$ cat src/rtl/alu_mul_seq_pkg.sv
// Shared constants for the shift-and-add multiply sequencer and its borrowed-ALU port.
// ALU opcode values mirror the processor's ALUop encoding.
package alu_mul_seq_pkg;

    localparam int unsigned DATA_WIDTH = 32;

    typedef logic [3:0] alu_op_t;

    localparam alu_op_t ALU_OP_ADD = 4'd0;
    localparam alu_op_t ALU_OP_SLL = 4'd7;

endpackage

$ cat src/rtl/alu_mul_seq_if.sv
// Request/grant port to the shared execute-stage ALU.
// master = the sequencer borrowing the ALU, slave = arbiter/ALU side.
interface alu_mul_seq_if
    import alu_mul_seq_pkg::*;
#(
    parameter int unsigned WIDTH = DATA_WIDTH
);

    logic             alu_req;
    logic             alu_gnt;
    logic [WIDTH-1:0] alu_a;
    logic [WIDTH-1:0] alu_b;
    alu_op_t          alu_op;
    logic [WIDTH-1:0] alu_out;

    modport master (
        output alu_req,
        output alu_a,
        output alu_b,
        output alu_op,
        input  alu_gnt,
        input  alu_out
    );

    modport slave (
        input  alu_req,
        input  alu_a,
        input  alu_b,
        input  alu_op,
        output alu_gnt,
        output alu_out
    );

endinterface

$ cat src/rtl/alu_mul_seq.sv
// Multi-cycle unsigned multiply (low WIDTH bits) built from ADD/SLL micro-ops
// issued to a shared ALU; the sequencer itself holds only state and operands.
module alu_mul_seq
    import alu_mul_seq_pkg::*;
#(
    parameter int unsigned WIDTH  = DATA_WIDTH,
    parameter alu_op_t     OP_ADD = ALU_OP_ADD,
    parameter alu_op_t     OP_SLL = ALU_OP_SLL
) (
    input  logic              i_clk,
    input  logic              i_rst_n,
    input  logic              i_start,
    input  logic              i_kill,
    input  logic [WIDTH-1:0]  i_op_a,
    input  logic [WIDTH-1:0]  i_op_b,
    output logic              o_busy,
    output logic              o_done,
    output logic [WIDTH-1:0]  o_result,
    alu_mul_seq_if.master     alu
);

    localparam logic [1:0] ST_IDLE  = 2'd0;
    localparam logic [1:0] ST_ADD   = 2'd1;
    localparam logic [1:0] ST_SHIFT = 2'd2;
    localparam logic [1:0] ST_DONE  = 2'd3;

    logic [1:0]       r_state;
    logic [1:0]       w_state_d;
    logic [WIDTH-1:0] r_acc;
    logic [WIDTH-1:0] w_acc_d;
    logic [WIDTH-1:0] r_mcand;
    logic [WIDTH-1:0] w_mcand_d;
    logic [WIDTH-1:0] r_mplier;
    logic [WIDTH-1:0] w_mplier_d;
    logic [WIDTH-1:0] r_result;

    logic             w_alu_req;
    logic [WIDTH-1:0] w_alu_a;
    logic [WIDTH-1:0] w_alu_b;
    alu_op_t          w_alu_op;

    always_comb begin
        w_state_d  = r_state;
        w_acc_d    = r_acc;
        w_mcand_d  = r_mcand;
        w_mplier_d = r_mplier;
        w_alu_req  = 1'b0;
        w_alu_a    = '0;
        w_alu_b    = '0;
        w_alu_op   = '0;

        unique case (r_state)
            ST_IDLE: begin
                if (i_start) begin
                    w_acc_d    = '0;
                    w_mcand_d  = i_op_a;
                    w_mplier_d = i_op_b;
                    if (i_op_b == '0) begin
                        w_state_d = ST_DONE;
                    end else if (i_op_b[0]) begin
                        w_state_d = ST_ADD;
                    end else begin
                        w_state_d = ST_SHIFT;
                    end
                end
            end
            ST_ADD: begin
                w_alu_req = 1'b1;
                w_alu_a   = r_acc;
                w_alu_b   = r_mcand;
                w_alu_op  = OP_ADD;
                // kill outranks a same-cycle grant
                if (i_kill) begin
                    w_state_d = ST_IDLE;
                end else if (alu.alu_gnt) begin
                    w_acc_d   = alu.alu_out;
                    w_state_d = (r_mplier[WIDTH-1:1] == '0) ? ST_DONE : ST_SHIFT;
                end
            end
            ST_SHIFT: begin
                w_alu_req = 1'b1;
                w_alu_a   = r_mcand;
                w_alu_b   = WIDTH'(1);
                w_alu_op  = OP_SLL;
                if (i_kill) begin
                    w_state_d = ST_IDLE;
                end else if (alu.alu_gnt) begin
                    w_mcand_d  = alu.alu_out;
                    w_mplier_d = r_mplier >> 1;
                    w_state_d  = w_mplier_d[0] ? ST_ADD : ST_SHIFT;
                end
            end
            ST_DONE: begin
                w_state_d = ST_IDLE;
            end
            default: begin
                w_state_d = ST_IDLE;
            end
        endcase
    end

    always_ff @(posedge i_clk or negedge i_rst_n) begin
        if (!i_rst_n) begin
            r_state  <= ST_IDLE;
            r_acc    <= '0;
            r_mcand  <= '0;
            r_mplier <= '0;
            r_result <= '0;
        end else begin
            r_state  <= w_state_d;
            r_acc    <= w_acc_d;
            r_mcand  <= w_mcand_d;
            r_mplier <= w_mplier_d;
            // Capture on entry so result is already valid in the done cycle
            if (w_state_d == ST_DONE) begin
                r_result <= w_acc_d;
            end
        end
    end

    assign o_busy      = (r_state != ST_IDLE);
    assign o_done      = (r_state == ST_DONE);
    assign o_result    = r_result;
    assign alu.alu_req = w_alu_req;
    assign alu.alu_a   = w_alu_a;
    assign alu.alu_b   = w_alu_b;
    assign alu.alu_op  = w_alu_op;

endmodule

$ cat src/flat_wrapper.sv
// flat-port wrapper written by rule: the top's interface ports become plain ports
module alu_mul_seq_flat import alu_mul_seq_pkg::*;
#(
    parameter int unsigned WIDTH  = DATA_WIDTH,
    parameter alu_op_t     OP_ADD = ALU_OP_ADD,
    parameter alu_op_t     OP_SLL = ALU_OP_SLL
)
  (i_clk, i_rst_n, i_start, i_kill, i_op_a, i_op_b, o_busy, o_done, o_result, alu_alu_req, alu_alu_a, alu_alu_b, alu_alu_op, alu_alu_gnt, alu_alu_out);
  alu_mul_seq_if #(.WIDTH(WIDTH)) alu_i ();
  input  logic i_clk;
  input  logic i_rst_n;
  input  logic i_start;
  input  logic i_kill;
  input  logic [WIDTH-1:0] i_op_a;
  input  logic [WIDTH-1:0] i_op_b;
  output logic o_busy;
  output logic o_done;
  output logic [WIDTH-1:0] o_result;
  output wire logic [$bits(alu_i.alu_req)-1:0] alu_alu_req;
  output wire logic [$bits(alu_i.alu_a)-1:0] alu_alu_a;
  output wire logic [$bits(alu_i.alu_b)-1:0] alu_alu_b;
  output wire logic [$bits(alu_i.alu_op)-1:0] alu_alu_op;
  input wire logic [$bits(alu_i.alu_gnt)-1:0] alu_alu_gnt;
  input wire logic [$bits(alu_i.alu_out)-1:0] alu_alu_out;
  assign alu_alu_req = alu_i.alu_req;
  assign alu_alu_a = alu_i.alu_a;
  assign alu_alu_b = alu_i.alu_b;
  assign alu_alu_op = alu_i.alu_op;
  assign alu_i.alu_gnt = alu_alu_gnt;
  assign alu_i.alu_out = alu_alu_out;
  alu_mul_seq #(.WIDTH(WIDTH), .OP_ADD(OP_ADD), .OP_SLL(OP_SLL)) u_core (.i_clk(i_clk), .i_rst_n(i_rst_n), .i_start(i_start), .i_kill(i_kill), .i_op_a(i_op_a), .i_op_b(i_op_b), .o_busy(o_busy), .o_done(o_done), .o_result(o_result), .alu(alu_i));
endmodule
$ cat config.mk
export PLATFORM = ihp-sg13g2
export DESIGN_NAME = alu_mul_seq_flat
export DESIGN_NICKNAME = d
export VERILOG_FILES = /design/src/rtl/alu_mul_seq_pkg.sv /design/src/rtl/alu_mul_seq_if.sv /design/src/rtl/alu_mul_seq.sv /design/src/flat_wrapper.sv
export SDC_FILE = /design/constraint.sdc
export NUM_CORES = 1
export LEC_CHECK = 0
export BUFFER_PORTS_ARGS = -buffer_cell sg13g2_buf_4
export CORE_ASPECT_RATIO = 1.5
export CORE_MARGIN = 25
export CORE_UTILIZATION = 50
export DETAILED_ROUTE_END_ITERATION = 12
export GPL_TIMING_DRIVEN = 0
export PLACE_DENSITY = 0.78
export SLEW_MARGIN = 20
export SYNTH_ARGS = -nofsm -noshare
export SYNTH_HDL_FRONTEND = slang
export SYNTH_SLANG_ARGS = --single-unit
$ cat constraint.sdc
create_clock -name i_clk -period 1.3 [get_ports i_clk]
set_input_delay 0.195 -clock i_clk [delete_from_list [all_inputs] [get_ports i_clk]]
set_output_delay 0.195 -clock i_clk [all_outputs]
set_load 0.1 [all_outputs]
==> impl_metrics.ini, run 1 <==
[logic_synthesis]
ys_ff_latch = 129
syn_inst = 687
synth_area_sq_um = 12040
synth.avg_cell_area_sq_um = 17.53
synth_cell_types = 33
ys_warn_count = 1
synth_nets = 788
synth_seq_area_share = 0.5249

[power]
p_leak_nw = 501.8
vdd_drop_max_uv = 30100
pwr_density_cell_nw_per_um2 = 1151
cellInternalPower_w = 0.01530
switching_power_w = 0.008171
p_clk_frac = 0.224
switching_share = 0.3482
power_frac_seq = 0.350
p_comb_frac = 0.426

[setup_path]
crit_fanout = 8
worst_path_max_delay_cell = dfrbpq_2
path_cells = nor2b_2 -> buf_8 -> buf_16 -> buf_16 -> buf_1 -> a22oi_1 -> inv_2 -> buf_16
slowest_delay_ps = 190
startpoint = u_core.r_state[0]
cpMostUsedCell = buf_16
required_ps = 1110
reg2reg_from = u_core.r_state[1]
cp.arrival_ps = 1360
path_class = register to primary output
cp-end-kind = primary output
start_kind = register

[timing]
drv_fanout = 1
clock_skew_ps = 14.97
fin_crit_ps = 1552
layout_setup_ws_ps = -252.3
slew_headroom = 0.8727
hold_slack_ps = 37.10
report.final.hold_viol_count = 0
worst_pin_slew_ps = 319.1
rsz0062_at_grt = true
max_freq_mhz = 644.2
finalCritPeriodShare = 1.194
setup_viol = 104
slew_violations = 0

[cts]
clkTransAtPathRegs_ps = 30
cts_sinks = 129
h-tree-depth = 5
cts_tree = built
clock_latency_ps = 370
cts-buffers-inserted = 49
clk_path_buf_depth = 3
cts-root-buf = buf_8

[detailed_routing]
top_layer_used = Metal5
drt_iter0_drc = 805
route.metal4.wl_um = 5985
wl_metal3_um = 16410
drt-total-wl_um = 45490
first_pass_iters = 5
dr_total_vias = 7540
postRouteAntennaNets = 0
viasPerCell = 7.140
drc = 0
wl_per_cell_um = 43.07
wl_metal2_um = 23050

[finish]
final_common_cell = buf_4
post-route-util = 0.8717
drive_gt1_frac = 0.4290
syn_to_final_growth_pct = 69.26
nets = 1158
instances_no_fill = 1056
fillers = 609
layout.cells.most_common_list = buf_4 (149), dfrbpq_1 (113), buf_8 (111)
antenna_cells = 0

[floorplanning]
die_area_sq_um = 42420
die_x_um = 176.7
die_y_um = 240.1
boundaryPins = 204
fp-row-count = 49
tap_cells = 0
initial_core_util = 0.5150
coreArea_sq_um = 23380

[flow_run]
drv_cap = 0

[placed_design]
gp_congestion = 0.5799
io_buffers = 202
dp_hpwl_um = 29270
dp.cells = 957

[global_route]
grt_max_degree = 17
grt_pass1_vias = 7238
grt_first_pass_wirelength_um = 60500
grt_usage = 0.1313
grt_antenna_before_repair = 0
grt_overflow = 0

[status]
violations = max-fanout violations, negative setup slack
status = finished, violations left

[hold_path]
min_from = i_op_a[18]
hp-class = input port to register
## final cells by class
type | instances | area, sq um | share of cell area
flip-flops and latches | 129 | 6349 | 0.3115
repair buffers | 324 | 6182 | 0.3033
multi-input cells | 401 | 4554 | 0.2234
clock buffers | 49 | 1504 | 0.07379
plain buffers | 51 | 1168 | 0.05733
inverters | 100 | 613.3 | 0.03009
tie cells | 1 | 7.258 | 0.0003561
clock inverters | 1 | 5.443 | 0.0002670
## cells in the mapped netlist
| master | number | area, sq um |
|---|---|---|
| a21o_1 | 2 | 25.40 |
| a21oi_1 | 65 | 589.7 |
| a21oi_2 | 1 | 14.52 |
| a221oi_1 | 1 | 14.52 |
| a22oi_1 | 97 | 1052 |
| and2_1 | 68 | 616.9 |
| buf_1 | 26 | 188.7 |
| buf_16 | 3 | 136.1 |
| buf_2 | 12 | 108.9 |
| buf_4 | 5 | 72.58 |
| buf_8 | 10 | 235.9 |
| dfrbpq_1 | 129 | 6320 |
| inv_1 | 95 | 517.1 |
| inv_2 | 5 | 36.29 |
| mux2_1 | 60 | 1089 |
| mux2_2 | 1 | 19.96 |
| nand2_1 | 4 | 29.03 |
| nand2_2 | 1 | 10.89 |
| nand2b_1 | 2 | 18.14 |
| nand2b_2 | 1 | 14.52 |
| nand3_1 | 33 | 299.4 |
| nand3b_1 | 1 | 12.70 |
| nand4_1 | 2 | 21.77 |
| nor2_1 | 36 | 261.3 |
| nor2b_1 | 2 | 18.14 |
| nor2b_2 | 2 | 25.40 |
| nor3_1 | 3 | 27.22 |
| nor3_2 | 1 | 16.33 |
| nor4_1 | 12 | 130.6 |
| nor4_2 | 4 | 87.09 |
| o21ai_1 | 1 | 9.072 |
| or3_1 | 1 | 12.70 |
| tielo | 1 | 7.258 |
## metal layers
metal   vias up  track usage
Metal1     3220            -
Metal2     3692       0.3613
Metal3      622       0.1673
Metal4        6      0.02012
Metal5        -            0
## state kept, by name (all words and copies together), names as in the netlist
register / cells
u_core.r_mplier: 31
u_core.r_acc: 32
u_core.r_mcand: 32
u_core.r_state: 2
u_core.o_result: 32
## cell families after synthesis
family | synth area share
flip-flops | 0.5249
multiplexers | 0.09209
buffers and inverters | 0.1076
other | 0.0006029
AO/OA/AOI/OAI | 0.1417
AND/OR/NAND/NOR | 0.1331
## critical path, delay by kind of cell, from the launching register on
kind	cells	cell delay (ps)
AO/OA/AOI/OAI	1	120
buffers and inverters	6	530
flip-flops	1	190
AND/OR/NAND/NOR	1	150
## power groups by stage
stage | clock network (W) | registers, W | logic (W)
after global routing | 0.00543 | 0.00831 | 0.0103
final | 0.00526 | 0.00822 | 0.00999
after floorplan | 0 | 0.00901 | 0.00397
after detailed placement | 0 | 0.00806 | 0.00740
after CTS | 0.00516 | 0.00809 | 0.00906
after global placement | 0 | 0.00799 | 0.00709
## timing repair
action,in CTS,in global routing
setup buffers,30,26
resized for setup,250,80
hold buffers,0,1
pin swaps,80,35
endpoints found under the hold margin,0,1
endpoints found under the setup margin,154,156
## final timing paths
path                                        to  slack, ps  cells after the start
hold / removal              u_core.r_mcand[18]         40                      3
setup / recovery                 alu_alu_a[15]       -250                      8
hold reg to reg             u_core.o_result[7]        290                      2
min in group asynchronous   u_core.r_mcand[17]        170                      2
max in group asynchronous      u_core.r_acc[4]        400                      5
setup reg to reg           u_core.o_result[30]       -230                     12
## through the flow
step                TNS, ps  setup WS [ps]  total power [W]  cell area (sq um)
floorplan                 0          11.40          0.01298              12130
global placement     -11870         -244.6          0.01509              15060
detailed placement   -47100         -546.4          0.01546              15550
CTS                  -13650         -203.6          0.02231              19440
global route         -23980         -336.1          0.02405              20380
finish               -16890         -252.3          0.02347              20380
No activity file was read; power rests on OpenSTA's default activity.
==> run 2, diff against run 1 <==
BUFFER_PORTS_ARGS = -buffer_cell sg13g2_buf_2   (was -buffer_cell sg13g2_buf_4)
CELL_PAD_IN_SITES_DETAIL_PLACEMENT = 1   (was not set)
CELL_PAD_IN_SITES_GLOBAL_PLACEMENT = 1   (was not set)
CORE_UTILIZATION = 42   (was 50)
PLACE_DENSITY = not set   (was 0.78)
PLACE_DENSITY_LB_ADDON = 0.1   (was not set)
==> run 2 against run 1 <==
  * The run still ends with max-fanout violations, negative setup slack unresolved
  * Via count down 8.8%
  * Non-clock buffer count fell by 23
  * Clock skew is 8.3 ps lower
  * Utilization decreased by 19 points
  * First-iteration DRC count down 36%
  * Critical path type is now register to register
==> impl_metrics.ini, run 2 (synthesis results as in run 1) <==
[global_route]
grt_max_degree = 17
grt_pass1_vias = 7129
grt_usage = 0.1103
grt_antenna_before_repair = 0
grt_overflow = 0
grt_first_pass_wirelength_um = 58620

[floorplanning]
fp-row-count = 54
initial_core_util = 0.4282
die_area_sq_um = 48450
boundaryPins = 204
die_x_um = 188.3
coreArea_sq_um = 28120
tap_cells = 0
die_y_um = 257.4

[placed_design]
gp_congestion = 0.5640
place_area_sq_um = 14450
dp_hpwl_um = 30230
pre_cts_slack_ps = -657.2
io_buffers = 202

[finish]
fillers = 1610
drive_gt1_frac = 0.4279
final_common_cell = buf_2
layout.cells.most_common_list = buf_2 (159), dfrbpq_1 (126), buf_8 (115)
design_area_sq_um = 19230
nets = 1135
syn_to_final_growth_pct = 59.70
antenna_cells = 0
post-route-util = 0.6839

[power]
p_leak_nw = 691.3
pwr_density_cell_nw_per_um2 = 1183
finalPower_w = 0.02275
vdd_drop_max_uv = 14400

[detailed_routing]
drt-total-wl_um = 42410
postRouteAntennaNets = 0
viasPerCell = 6.654
dr_total_vias = 6874
wl_per_cell_um = 41.05
first_pass_iters = 5
drc = 0
drt_iter0_drc = 518

[timing]
setup_viol = 100
hold_slack_ps = 42.45
slew_violations = 0
finalCritPeriodShare = 1.235
slew_headroom = 0.8814
report.final.hold_viol_count = 0
worst_pin_slew_ps = 297.5
fin_crit_ps = 1606
clock_skew_ps = 6.618
max_freq_mhz = 622.7
rsz0062_at_grt = true
layout_setup_ws_ps = -305.8
drv_fanout = 1

[cts]
clkTransAtPathRegs_ps = 30
clk_path_buf_depth = 3
clock_latency_ps = 370
cts-buffers-inserted = 49
hold_buffers = 0
cts_sinks = 129
h-tree-depth = 5
cts-root-buf = buf_8
cts_tree = built

[flow_run]
drv_cap = 0

[setup_path]
crit_fanout = 8
cp.arrival_ps = 1830
required_ps = 1530
path_class = register to register
cp-end-kind = register
start_kind = register

[status]
status = finished, violations left
violations = max-fanout violations, negative setup slack

[hold_path]
hp-class = input port to register
[run 2: what timing repair did]
action | CTS | global route
setup buffers | 21 | 12
setup endpoints to repair | 177 | 156
pin swaps | 56 | 12
resized for setup | 305 | 81
[run 2: path summary, 6_finish.rpt]
| check | from | slack (ps) | cells after the start | endpoint |
|---|---|---|---|---|
| max | u_core.r_state[0] | -310 | 11 | u_core.o_result[2] |
| min | i_op_a[7] | 40 | 3 | u_core.r_mcand[7] |
| min reg2reg | u_core.o_result[4] | 280 | 2 | u_core.o_result[4] |
| min in group asynchronous | i_rst_n | 260 | 2 | u_core.r_mcand[12] |
| max reg2reg | u_core.r_state[0] | -310 | 11 | u_core.o_result[2] |
| max in group asynchronous | i_rst_n | 470 | 4 | u_core.r_mcand[16] |
[run 2: layout make-up]
class	instances	area (sq um)	area share
Buffer	50	1067	0.05548
Clock buffer	49	1504	0.07822
Timing Repair Buffer	302	5153	0.2680
Sequential cell	129	6325	0.3289
Tie cell	1	7.258	0.0003774
Multi-Input combinational cell	401	4552	0.2367
Inverter	100	616.9	0.03208
Clock inverter	1	5.443	0.0002830
[run 2: worst max-delay path, stage by stage (launching register included)]
cell and delay [ps]:
dfrbpq_2 200, nor2b_2 180, buf_1 160, nand2_1 90, nor3_2 130, or3_1 160, buf_8 110, buf_16 70
buf_16 60, buf_16 70, nand3_1 100, a22oi_1 120
[run 2: per-stage QoR]
stage / instances / setup TNS [ps]
5_1_grt: 1033 / -26420
2_1_floorplan: 687 / 0
3_5_place_dp: 957 / -53750
4_1_cts: 1024 / -15170
3_3_place_gp: 889 / -113010
6_report: 1033 / -19750
[run 2: layer usage]
layer	track usage	wire length (um)
Metal2	0.2948	23390
Metal5	0	0
Metal3	0.1574	16870
Metal4	0.006180	2147
[run 2: power breakdown]
part | switching, W | internal, W | total (W)
Clock | 0.00155 | 0.00364 | 0.00520
Combinational | 0.00554 | 0.00391 | 0.00944
Sequential | 0.000754 | 0.00736 | 0.00811
==> run 3, diff against run 2 <==
MAX_ROUTING_LAYER = Metal4   (was not set)
==> run 3 against run 2 <==
  * The flow still finishes with violations (max-fanout violations, negative setup slack)
  * Non-clock buffer count unchanged
  * Final cell count unchanged
  * Sequential share of layout area about the same
  * Global-route usage up 4.3 points
  * Clock-buffer cell count unchanged
  * Setup slack better by 42 ps
  * Die area unchanged
  * Maximum frequency up 2.7%
  * Critical path depth unchanged
  * Combinational power about the same
  * Flip-flop and latch count unchanged
  * Via count down 0.22%
  * Highest routed layer unchanged
==> impl_metrics.ini, run 3 (synthesis results as in run 1) <==
[cts]
cts_sinks = 129
cts_tree = built
clkTransAtPathRegs_ps = 30
cts-buffers-inserted = 49
cts-root-buf = buf_8
hold_buffers = 0
h-tree-depth = 5
clk_path_buf_depth = 3
clock_latency_ps = 370

[global_route]
grt_usage = 0.1531
grt_overflow = 0
grt_antenna_before_repair = 0
grt_pass1_vias = 7178
grt_max_degree = 17
grt_first_pass_wirelength_um = 58820

[finish]
syn_to_final_growth_pct = 59.65
layout.cells.most_common_list = buf_2 (160), dfrbpq_1 (126), buf_8 (115)
antenna_cells = 0
final_common_cell = buf_2
design_area_sq_um = 19230
fillers = 1604
drive_gt1_frac = 0.4279
nets = 1135

[detailed_routing]
drc = 0
first_pass_iters = 5
viasPerCell = 6.640
wl_metal3_um = 17050
dr_total_vias = 6859
drt_iter0_drc = 495
wl_metal2_um = 23400
route.metal4.wl_um = 1948
wl_per_cell_um = 41.04
drt-total-wl_um = 42390
postRouteAntennaNets = 0

[setup_path]
endpoint = u_core.o_result[2]
rr_endpoint = u_core.o_result[2]
cp.arrival_ps = 1790
reg2reg_depth = 11
cp.depth = 11
reg2reg_slack_ps = -260
reg2reg_from = u_core.r_state[0]
cpMostUsedCell = buf_16
path_cells = nor2b_2 -> buf_1 -> nand2_1 -> nor3_2 -> or3_1 -> buf_8 -> buf_16 -> buf_16 -> buf_16 -> nand3_1 -> a22oi_1
required_ps = 1520
start_kind = register
worst_path_max_delay_cell = dfrbpq_2
critPathTopFamily = simple AND/OR/NAND/NOR gates
startpoint = u_core.r_state[0]
cp-end-kind = register
slowest_delay_ps = 200
crit_fanout = 8
path_class = register to register
crit_buf_inv = 5

[floorplanning]
coreArea_sq_um = 28120
boundaryPins = 204
die_x_um = 188.3
initial_core_util = 0.4282
fp-row-count = 54
die_y_um = 257.4
tap_cells = 0
die_area_sq_um = 48450

[timing]
layout_setup_ws_ps = -264.1
hold_slack_ps = 43.58
fin_setup_tns_ps = -16440
finalCritPeriodShare = 1.203
rsz0062_at_grt = true
drv_fanout = 1
fin_crit_ps = 1564
setup_viol = 100
slew_violations = 0
slew_headroom = 0.8721
worst_pin_slew_ps = 320.7
max_freq_mhz = 639.3
clock_skew_ps = 7.679
report.final.hold_viol_count = 0

[placed_design]
place_area_sq_um = 14450
io_buffers = 202
dp_hpwl_um = 30230
gp_congestion = 0.7061

[status]
violations = max-fanout violations, negative setup slack
status = finished, violations left

[flow_run]
drv_cap = 0

[power]
vdd_drop_max_uv = 22030
p_leak_nw = 693.1
pwr_density_cell_nw_per_um2 = 1184
finalPower_w = 0.02276

[hold_path]
hp-class = input port to register
run 3: cell types whose count changed in the layout (fill, tap and decap cells not counted):
cell | before | now
buf_2 | 159 | 160
buf_4 | 13 | 12
run 3: metal layers:
layer,vias up,share of wire,GRT usage
Metal1,3166,-,-
Metal2,3455,0.55,0.2952
Metal3,238,0.40,0.1567
Metal4,0,0.046,0.006180
Metal5,-,0,-
run 3: cell type report:
| class | count | area [sq um] | share of cell area |
|---|---|---|---|
| inverters | 100 | 616.9 | 0.03209 |
| repair buffers | 302 | 5147 | 0.2677 |
| clock buffers | 49 | 1504 | 0.07824 |
| multi-input cells | 401 | 4552 | 0.2368 |
| flip-flops and latches | 129 | 6325 | 0.3290 |
| clock inverters | 1 | 5.443 | 0.0002831 |
| tie cells | 1 | 7.258 | 0.0003775 |
| plain buffers | 50 | 1067 | 0.05549 |
run 3: worst register-to-register path: cells and delay by family, from the launching register on:
kind	cells	stage delay, ps
AO/OA/AOI/OAI	1	130
buffers and inverters	5	460
flip-flops	1	200
AND/OR/NAND/NOR	5	630
run 3: stage by stage:
step,setup WS (ps),utilization,cells
6_report,-264.1,0.6837,1033
3_5_place_dp,-657.2,0.5140,957
3_3_place_gp,-798.0,0.4965,889
2_1_floorplan,11.40,-,687
5_1_grt,-317.8,0.6837,1033
4_1_cts,-235.6,0.6604,1024
run 3: timing repair:
| item | 4_1_cts | 5_1_grt |
|---|---|---|
| endpoints found under the setup margin | 177 | 156 |
| gates resized for setup | 305 | 80 |
| pin swaps | 56 | 12 |
| setup buffers | 21 | 12 |
run 3: worst min path at each step:
stage / start / to / depth (start not counted)
after global routing: i_op_a[6] / u_core.r_mcand[6] / 3
after CTS: i_op_a[11] / u_core.r_mcand[11] / 3
final: i_op_a[7] / u_core.r_mcand[7] / 3
after detailed placement: u_core.o_result[4] / u_core.o_result[4] / 2
after global placement: u_core.o_result[13] / u_core.o_result[13] / 2
after floorplan: i_rst_n / u_core.o_result[0] / 0
run 3: report_power, final:
group / internal (W) / total, W / switching (W)
Clock: 0.00364 / 0.00521 / 0.00157
Sequential: 0.00736 / 0.00811 / 0.000755
Combinational: 0.00390 / 0.00944 / 0.00553
Total: 0.0149 / 0.0228 / 0.00786
